==> src/rtl/softmax_class_decision_pkg.sv <==
// Shared definitions for the softmax stage and its class-decision consumer.
package softmax_pkg;

  localparam int unsigned SOFTMAX_NUM_CLASSES = 128;
  localparam int unsigned SOFTMAX_ACTIV_BITS  = 8;
  localparam int unsigned SOFTMAX_IDX_BITS    = 7;

  typedef enum logic [1:0] {
    ST_IDLE = 2'd0,
    ST_SCAN = 2'd1,
    ST_DONE = 2'd2
  } state_t;

endpackage

==> src/rtl/softmax_class_decision_if.sv <==
// Vector-in / result-out handshake bundle for the class-decision block.
interface softmax_class_decision_if
  import softmax_pkg::*;
#(
  parameter int unsigned NUM_CLASSES = SOFTMAX_NUM_CLASSES,
  parameter int unsigned ACTIV_BITS  = SOFTMAX_ACTIV_BITS,
  parameter int unsigned IDX_BITS    = SOFTMAX_IDX_BITS
) ();

  logic [NUM_CLASSES*ACTIV_BITS-1:0] data_in;
  logic                              data_valid;
  logic [ACTIV_BITS-1:0]             threshold;
  logic                              in_ready;
  logic                              overrun;
  logic [IDX_BITS-1:0]               class_idx;
  logic [ACTIV_BITS-1:0]             class_prob;
  logic                              detected;
  logic                              result_valid;
  logic                              result_ready;

  modport master (
    output data_in, data_valid, threshold, result_ready,
    input  in_ready, overrun, class_idx, class_prob, detected, result_valid
  );

  modport slave (
    input  data_in, data_valid, threshold, result_ready,
    output in_ready, overrun, class_idx, class_prob, detected, result_valid
  );

endinterface

==> src/rtl/softmax_class_decision_argmax_step.sv <==
// One argmax compare step: strict greater-than keeps the lowest index on ties.
module argmax_step
  import softmax_pkg::*;
#(
  parameter int unsigned ACTIV_BITS = SOFTMAX_ACTIV_BITS,
  parameter int unsigned IDX_BITS   = SOFTMAX_IDX_BITS
) (
  input  logic [ACTIV_BITS-1:0] elem,
  input  logic [IDX_BITS-1:0]   elem_idx,
  input  logic [ACTIV_BITS-1:0] cur_max,
  input  logic [IDX_BITS-1:0]   cur_idx,
  output logic [ACTIV_BITS-1:0] nxt_max,
  output logic [IDX_BITS-1:0]   nxt_idx
);

  // Take the new element only when it beats the running max.
  always_comb begin
    nxt_max = cur_max;
    nxt_idx = cur_idx;
    if (elem > cur_max) begin
      nxt_max = elem;
      nxt_idx = elem_idx;
    end
  end

endmodule

==> src/rtl/softmax_class_decision.sv <==
// Captures a probability vector, scans it one element per cycle for the
// argmax, and presents index/probability/detect through a valid/ready result.
module softmax_class_decision
  import softmax_pkg::*;
#(
  parameter int unsigned NUM_CLASSES = SOFTMAX_NUM_CLASSES,
  parameter int unsigned ACTIV_BITS  = SOFTMAX_ACTIV_BITS,
  parameter int unsigned IDX_BITS    = SOFTMAX_IDX_BITS
) (
  input  logic                     clk,
  input  logic                     rst_n,
  softmax_class_decision_if.slave  bus
);

  localparam logic [IDX_BITS-1:0] LAST_IDX = IDX_BITS'(NUM_CLASSES - 1);

  state_t                            state_q, state_d;
  logic [NUM_CLASSES*ACTIV_BITS-1:0] vec_q;
  logic [ACTIV_BITS-1:0]             thr_q;
  logic [IDX_BITS-1:0]               cnt_q;
  logic [ACTIV_BITS-1:0]             max_q;
  logic [IDX_BITS-1:0]               max_idx_q;

  logic                              capture, scan_last, xfer;
  logic [ACTIV_BITS-1:0]             elem;
  logic [ACTIV_BITS-1:0]             nxt_max;
  logic [IDX_BITS-1:0]               nxt_idx;

  assign elem        = vec_q[32'(cnt_q) * ACTIV_BITS +: ACTIV_BITS];
  assign bus.in_ready = (state_q == ST_IDLE);

  argmax_step #(
    .ACTIV_BITS (ACTIV_BITS),
    .IDX_BITS   (IDX_BITS)
  ) u_step (
    .elem     (elem),
    .elem_idx (cnt_q),
    .cur_max  (max_q),
    .cur_idx  (max_idx_q),
    .nxt_max  (nxt_max),
    .nxt_idx  (nxt_idx)
  );

  // Next-state and per-cycle control strobes.
  always_comb begin
    state_d   = state_q;
    capture   = 1'b0;
    scan_last = 1'b0;
    xfer      = 1'b0;
    case (state_q)
      ST_IDLE: begin
        if (bus.data_valid) begin
          capture = 1'b1;
          state_d = ST_SCAN;
        end
      end
      ST_SCAN: begin
        if (cnt_q == LAST_IDX) begin
          scan_last = 1'b1;
          state_d   = ST_DONE;
        end
      end
      ST_DONE: begin
        if (bus.result_ready) begin
          xfer    = 1'b1;
          state_d = ST_IDLE;
        end
      end
      default: state_d = ST_IDLE;
    endcase
  end

  // State register.
  always_ff @(posedge clk or negedge rst_n) begin
    if (!rst_n) state_q <= ST_IDLE;
    else        state_q <= state_d;
  end

  // Capture register, scan counter and running max.
  always_ff @(posedge clk or negedge rst_n) begin
    if (!rst_n) begin
      vec_q     <= '0;
      thr_q     <= '0;
      cnt_q     <= '0;
      max_q     <= '0;
      max_idx_q <= '0;
    end else if (capture) begin
      vec_q     <= bus.data_in;
      thr_q     <= bus.threshold;
      cnt_q     <= '0;
      max_q     <= '0;
      max_idx_q <= '0;
    end else if (state_q == ST_SCAN) begin
      max_q     <= nxt_max;
      max_idx_q <= nxt_idx;
      // Counter parks on the last index so it never wraps.
      if (!scan_last) cnt_q <= cnt_q + IDX_BITS'(1);
    end
  end

  // Result registers (loaded from the final compare) and overrun pulse.
  always_ff @(posedge clk or negedge rst_n) begin
    if (!rst_n) begin
      bus.class_idx    <= '0;
      bus.class_prob   <= '0;
      bus.detected     <= 1'b0;
      bus.result_valid <= 1'b0;
      bus.overrun      <= 1'b0;
    end else begin
      bus.overrun <= bus.data_valid && (state_q != ST_IDLE);
      if (scan_last) begin
        bus.class_idx    <= nxt_idx;
        bus.class_prob   <= nxt_max;
        bus.detected     <= (nxt_max >= thr_q);
        bus.result_valid <= 1'b1;
      end else if (xfer) begin
        bus.result_valid <= 1'b0;
      end
    end
  end

endmodule
==> src/flat_wrapper.sv <==
// flat-port wrapper written by rule: the top's interface ports become plain ports
module softmax_class_decision_flat import softmax_pkg::*;
#(
  parameter int unsigned NUM_CLASSES = SOFTMAX_NUM_CLASSES,
  parameter int unsigned ACTIV_BITS  = SOFTMAX_ACTIV_BITS,
  parameter int unsigned IDX_BITS    = SOFTMAX_IDX_BITS
)
  (clk, rst_n, bus_data_in, bus_data_valid, bus_threshold, bus_result_ready, bus_in_ready, bus_overrun, bus_class_idx, bus_class_prob, bus_detected, bus_result_valid);
  softmax_class_decision_if #(.NUM_CLASSES(NUM_CLASSES), .ACTIV_BITS(ACTIV_BITS), .IDX_BITS(IDX_BITS)) bus_i ();
  input  logic clk;
  input  logic rst_n;
  input wire logic [$bits(bus_i.data_in)-1:0] bus_data_in;
  input wire logic [$bits(bus_i.data_valid)-1:0] bus_data_valid;
  input wire logic [$bits(bus_i.threshold)-1:0] bus_threshold;
  input wire logic [$bits(bus_i.result_ready)-1:0] bus_result_ready;
  output wire logic [$bits(bus_i.in_ready)-1:0] bus_in_ready;
  output wire logic [$bits(bus_i.overrun)-1:0] bus_overrun;
  output wire logic [$bits(bus_i.class_idx)-1:0] bus_class_idx;
  output wire logic [$bits(bus_i.class_prob)-1:0] bus_class_prob;
  output wire logic [$bits(bus_i.detected)-1:0] bus_detected;
  output wire logic [$bits(bus_i.result_valid)-1:0] bus_result_valid;
  assign bus_i.data_in = bus_data_in;
  assign bus_i.data_valid = bus_data_valid;
  assign bus_i.threshold = bus_threshold;
  assign bus_i.result_ready = bus_result_ready;
  assign bus_in_ready = bus_i.in_ready;
  assign bus_overrun = bus_i.overrun;
  assign bus_class_idx = bus_i.class_idx;
  assign bus_class_prob = bus_i.class_prob;
  assign bus_detected = bus_i.detected;
  assign bus_result_valid = bus_i.result_valid;
  softmax_class_decision #(.NUM_CLASSES(NUM_CLASSES), .ACTIV_BITS(ACTIV_BITS), .IDX_BITS(IDX_BITS)) u_core (.clk(clk), .rst_n(rst_n), .bus(bus_i));
endmodule
==> config.mk <==
export PLATFORM = ihp-sg13g2
export DESIGN_NAME = softmax_class_decision_flat
export DESIGN_NICKNAME = d
export VERILOG_FILES = /design/src/rtl/softmax_class_decision_pkg.sv /design/src/rtl/softmax_class_decision_if.sv /design/src/rtl/softmax_class_decision_argmax_step.sv /design/src/rtl/softmax_class_decision.sv /design/src/flat_wrapper.sv
export SDC_FILE = /design/constraint.sdc
export NUM_CORES = 2
export LEC_CHECK = 0
export ABC_AREA = 1
export BUFFER_PORTS_ARGS = -buffer_cell sg13g2_buf_4
export CAP_MARGIN = 20
export CORE_UTILIZATION = 60
export DETAILED_ROUTE_END_ITERATION = 6
export GPL_ROUTABILITY_DRIVEN = 1
export PLACE_DENSITY = 0.83
export REMOVE_ABC_BUFFERS = 1
export SYNTH_ARGS = -nofsm -noshare
export SYNTH_HDL_FRONTEND = slang
export SYNTH_SLANG_ARGS = --single-unit
==> constraint.sdc <==
create_clock -name clk -period 5.8 [get_ports clk]
set_input_delay 0.29 -clock clk [delete_from_list [all_inputs] [get_ports clk]]
set_output_delay 0.29 -clock clk [all_outputs]
set_load 0.005 [all_outputs]
# After elaboration in Yosys (flattened, before gate mapping)
# Index checks and enable logic that the tools add are counted.
[word_totals]
in_bits = 1036
output_inout_bits = 19
regBits = 1074
[classes]
muxes = 21
add_sub_neg = 1
magnitude_cmp = 2
reduce_logical = 7
eq_ne = 7
shift = 1
[op_table]
columns = ["operator", "n"]
rows = [
  ["1024-bit by 11-bit indexed part select with 8-bit output", 1],
  ["7-bit two-way mux", 6],
  ["8-bit two-way mux", 3],
  ["8-bit greater-or-equal comparator", 1],
  ["8-bit > comparator", 1],
  ["1-bit two-way mux", 8],
  ["7-bit by 1-bit adder with 7-bit output, second input constant", 1],
  ["7-bit equality test, second input constant", 1],
  ["2-bit two-way mux", 3],
  ["2-bit one-hot mux with 3 select lines", 1],
  ["2-bit nonzero test", 3],
  ["2-bit by 1-bit inequality test with 1-bit output, second input constant", 2],
  ["2-bit inequality test, second input constant", 2],
  ["3-bit AND reduction", 1],
  ["2-bit by 1-bit equality test with 1-bit output, second input constant", 1],
  ["2-bit equality test, second input constant", 1],
  ["2-bit zero test", 1],
  ["2-bit AND reduction", 1],
  ["1-bit logical AND", 1],
]

# Depth between registers and ports, before layout
[logic_depth]
word_depth = 6
mapped_depth = 36
depth_no_buf = 31

# By module
# From an unflattened synthesis, not the netlist that was laid out.
[hier_totals]
cells_unflattened = 5126
hier_area_um2 = 97613.9
[by_module_without_submodules]
columns = ["module", "seq_area_each_um2", "cells_per_inst", "area_each_um2", "n_inst"]
rows = [
  ["softmax_class_decision", 52614.0, 5040, 96859.1, 1],
  ["argmax_step", 0.0, 86, 754.8, 1],
]

# Least setup slack after synthesis
# OpenSTA, ideal clock, no wires.
[synth_path]
path_type = "reg2reg"
from = "register u_core.cnt_q[1]"
to = "register u_core.bus.detected (netlist name)"
period_less_slack_ns = 2.264
n_path_buf = 9
t_arrival_ns = 2.144
path_stages_with_launch = 33
setup_slack_ns = 3.536
path_cell_list = "dfrbpq_1 buf_8 inv_8 buf_16 nor2_2 buf_16 buf_16 buf_16 buf_16 a21oi_1 nand3_1 nand3_1 nand3_1 a21oi_1 nor2_1 nand2_2 xnor2_1 nand2_2 nor2_2 nand3_1 buf_4 nand2_2 buf_8 buf_16 nand2_2 nand2_2 nor2_2 a21oi_2 nand2_2 nand2_2 nand2_2 nand2_2 nand2_2"
[synth_via]
elab_chain_len = 4
word_cells_on_any_way = 7
[synth_lines]
columns = ["item", "line", "text"]
rows = [
  ["from (decl)", "softmax_class_decision.sv:20", "logic [IDX_BITS-1:0] cnt_q;"],
  ["from (signal assigned)", "softmax_class_decision.sv:97", "if (!scan_last) cnt_q <= cnt_q + IDX_BITS'(1);"],
  ["1024-bit by 11-bit indexed part select with 8-bit output", "softmax_class_decision.sv:29", "assign elem = vec_q[32'(cnt_q) * ACTIV_BITS +: ACTIV_BITS];"],
  ["8-bit > comparator", "softmax_class_decision_argmax_step.sv:20", "if (elem > cur_max) begin"],
  ["8-bit two-way mux", "softmax_class_decision_argmax_step.sv:20", ""],
  ["8-bit greater-or-equal comparator", "softmax_class_decision.sv:114", "bus.detected <= (nxt_max >= thr_q);"],
]
# Several ways; a longest one is shown, not always the timed one.
# A chain may end at the register's enable or synchronous reset.

# Worst setup path after layout
[layout_path]
from = "register u_core.cnt_q[1]"
to = "register u_core.bus.detected (netlist name)"
[layout_via]
elab_chain_len = 4
word_cells_on_any_way = 7
[layout_lines]
columns = ["item", "line"]
rows = [
  ["1024-bit by 11-bit indexed part select with 8-bit output", "softmax_class_decision.sv:29"],
  ["8-bit > comparator", "softmax_class_decision_argmax_step.sv:20"],
  ["8-bit two-way mux", "softmax_class_decision_argmax_step.sv:20"],
  ["8-bit greater-or-equal comparator", "softmax_class_decision.sv:114"],
]
# Several ways; a longest one is shown, not always the timed one.

==> reports/summary.txt <==
Syn_area_per_cell - 19.7 um^2
RR Startpoint - u_core.cnt_q[1]$_DFFE_PN0P_
H-Tree Level Count - 5
Worst-Skew Late Latency - 420 ps
Largest family of logic cells by synthesized area - multiplexers
HP Class - input port to register
Worst Path Required - 6080 ps
Slew HR - 80.8%
Largest net degree at the start of global routing - 17
Leakage - 3430 nW
Routed wl Metal3 - 119000 um
Failing checks - max-fanout violations
PD cells - 275 nW/um^2
Slowest stage delay, CP - 310 ps
Mux cell area share after synthesis - 16.8%
FF+latch count, synth - 1074
Chip width - 434 um
Max-cap violation count - 0
Status - complete, but fails checks
Dpl hpwl - 215000 um
FP Rows - 105
Crit-path slowest cell - buf_1
Core area - 158000 um^2
Fillers - 5280
Num CTS Buffers - 184
IR drop worst, VDD - 4790 uV
Final setup violating endpoints - 0
Final setup skew - 24.4 ps
Antenna violations before repair - 0
DR pass1 iterations - 5
Final nets - 7799
Initial core utilization - 60.4%
Hold Crit Depth - 2
Post-CTS sizing - 0
Die outline height - 434 um
Post-synth cell types - 28
Die area - 188000 um^2
Min cycle time layout - 4250 ps
Initial DRC Count - 4703
Antenna diodes - 0
Cell mode on critical path - nand2_2
Seq/Total Area, Yosys - 55.1%
Root Buffer - buf_16
Via Count - 47046
# Post-CTS Setup Buffers - 0
Share of cells above drive strength 1 - 19.9%
Multi-input logic area - 36400 um^2
Wirelength, routed - 295000 um
Crit-path max FO - 8
Worst-path clk slew - 30 ps
GRT Total Usage - 18.2%
R2r worst-path depth - 31
RSZ-0062 raised after global routing - no
GRT Residual Overflow - 0
Post-layout util - 79.0%
Critical R2R Capture - u_core.bus.detected$_DFFE_PN0P_
Worst R2R Setup Slack - 1550 ps
Hold path start - bus_result_ready
Crit path arrival time - 4540 ps
I/O Buffers - 1054
Hold EP - u_core.state_q[1]$_DFFE_PN0P_
Pre-CTS WS - 1730 ps
N_taps - 0
Via density - 6.95
Max-slew violations - 0
Tcrit/Tclk final - 73.4%
Post-synth design cell area - 95500 um^2
RePlAce Congestion - 0.615
Crit. End Element - register
Max-fanout violation count - 1
Hold Buf Count CTS - 115
Register Area - 52600 um^2
Total negative slack - 0 ps
Clock sinks - 1074
Fmax - 0.235 GHz
Clk buf depth - 4
Routed Metal2 length - 144000 um
Worst hold margin - 62.6 ps
First-pass GRT wire length - 386000 um
Synth warnings - 1
Number of top-level pins - 1055
Routed WL per cell - 43.5 um
Post-synthesis xor/xnor area fraction - 0.0152%
Remaining DRCs - 0
Actual slew at the worst max-slew pin - 481 ps
Vias in the first global route - 44691
Final worst slack - 1550 ps
Layout area overhead - 30.8%
Final Hold Violating Endpoints - 0
Simple-gate share of the synthesized area - 15.6%
Critical path class - register to register
Post-synthesis compound-gate area fraction - 5.65%
Crit start category - register
DRT antenna net count - 0
CTS tree - done
DR WL Metal4 - 30500 um
Synth Instances - 4842
## worst max-delay path: cells and delay by family, from the launching register on
kind	cells	cell delay, ps
simple gates	21	1880
buf+inv	8	1670
compound gates	2	320
flops	1	240
## how the worst max path moves through the flow
stage                                  startpoint                         endpoint  cells past startpoint  slack, ps
CTS                   u_core.cnt_q[1]$_DFFE_PN0P_  u_core.bus.detected$_DFFE_PN0P_                     31       1610
finish                u_core.cnt_q[1]$_DFFE_PN0P_  u_core.bus.detected$_DFFE_PN0P_                     31       1550
floorplan           u_core.state_q[1]$_DFFE_PN0P_  u_core.max_idx_q[0]$_DFFE_PN0P_                      6     -20040
global placement      u_core.cnt_q[1]$_DFFE_PN0P_  u_core.bus.detected$_DFFE_PN0P_                     30       1910
detailed placement    u_core.cnt_q[1]$_DFFE_PN0P_  u_core.bus.detected$_DFFE_PN0P_                     30       1730
global route          u_core.cnt_q[1]$_DFFE_PN0P_  u_core.bus.detected$_DFFE_PN0P_                     31       1190
## kinds of logic after synthesis
kind of cell              count (synthesis)
and+or+nand+nor                        1770
muxes                                   887
xor gates and xnor gates                  1
AOI/OAI and AO/OA                       568
buffers and inverters                   542
DFF                                    1074
## flip-flops by register name, indices dropped and copies added (netlist names), 2 cells and up
register               flops
u_core.bus.class_prob      8
u_core.state_q             2
u_core.vec_q            1024
u_core.bus.class_idx       7
u_core.thr_q               8
u_core.max_q               8
u_core.cnt_q               7
u_core.max_idx_q           7
## synthesized netlist by cell type (all sizes together)
library cell | instances | share of area [%]
dfrbpq | 1074 | 55
mux2 | 887 | 17
nand3 | 616 | 5.8
nand2 | 537 | 4.3
a21oi | 469 | 4.7
buf | 353 | 5.7
nand2b | 331 | 3.1
nor2 | 231 | 1.8
inv | 189 | 1.1
o21ai | 80 | 0.76
nor2b | 42 | 0.40
a22oi | 14 | 0.16
nor3 | 13 | 0.12
a21o | 3 | 0.040
a221oi | 2 | 0.030
xnor2 | 1 | 0.015
## layer usage
metal | track usage [%] | vias to the layer above | part of all wire [%]
Metal1 | - | 21243 | -
Metal2 | 44.4 | 22787 | 49
Metal3 | 27.5 | 2936 | 41
Metal4 | 2.53 | 80 | 10
Metal5 | 0.0539 | - | 0.27
## area by class of cell
class | instances | share of cell area, %
inverter | 189 | 0.852
clock buffer | 192 | 6.97
sequential | 1074 | 42.1
timing repair buffer | 2088 | 21.0
multi-input combinational | 3226 | 29.1
## report_power, final
group	total, mW	internal, mW	switching (mW)
clock network	7.32	4.82	2.50
registers	16.7	15.1	1.61
logic	10.4	4.69	5.69
## stage by stage
| step | total power, mW | cell area (um^2) | std cells |
|---|---|---|---|
| after global routing | 35.5 | 125000 | 6769 |
| after detailed placement | 26.2 | 110000 | 6206 |
| after floorplan | 28.6 | 90100 | 4489 |
| after global placement | 25.9 | 110000 | 6206 |
| after CTS | 33.5 | 121000 | 6513 |
| final | 34.4 | 125000 | 6769 |
## layout by cell type, fill, tap and decap left out, types with 3 or more instances in the layout
| cell type | Yosys | routed |
|---|---|---|
| dfrbpq_1 | 1074 | 1074 |
| buf_4 | 42 | 1055 |
| mux2_1 | 887 | 887 |
| buf_1 | 147 | 659 |
| nand3_1 | 616 | 616 |
| nand2_1 | 492 | 492 |
| a21oi_1 | 433 | 433 |
| dlygate4sd3_1 | 0 | 371 |
| nand2b_1 | 330 | 330 |
| nor2_1 | 221 | 221 |
| buf_16 | 30 | 192 |
| inv_1 | 183 | 183 |
| o21ai_1 | 80 | 80 |
| nand2_2 | 45 | 45 |
| nor2b_1 | 41 | 41 |
| a21oi_2 | 36 | 36 |
| a22oi_1 | 14 | 14 |
| nor3_1 | 13 | 13 |
| nor2_2 | 10 | 10 |
| a21o_1 | 3 | 3 |
| inv_2 | 3 | 3 |
| buf_2 | 49 | 3 |
No activity file was read; power rests on OpenSTA's default activity.
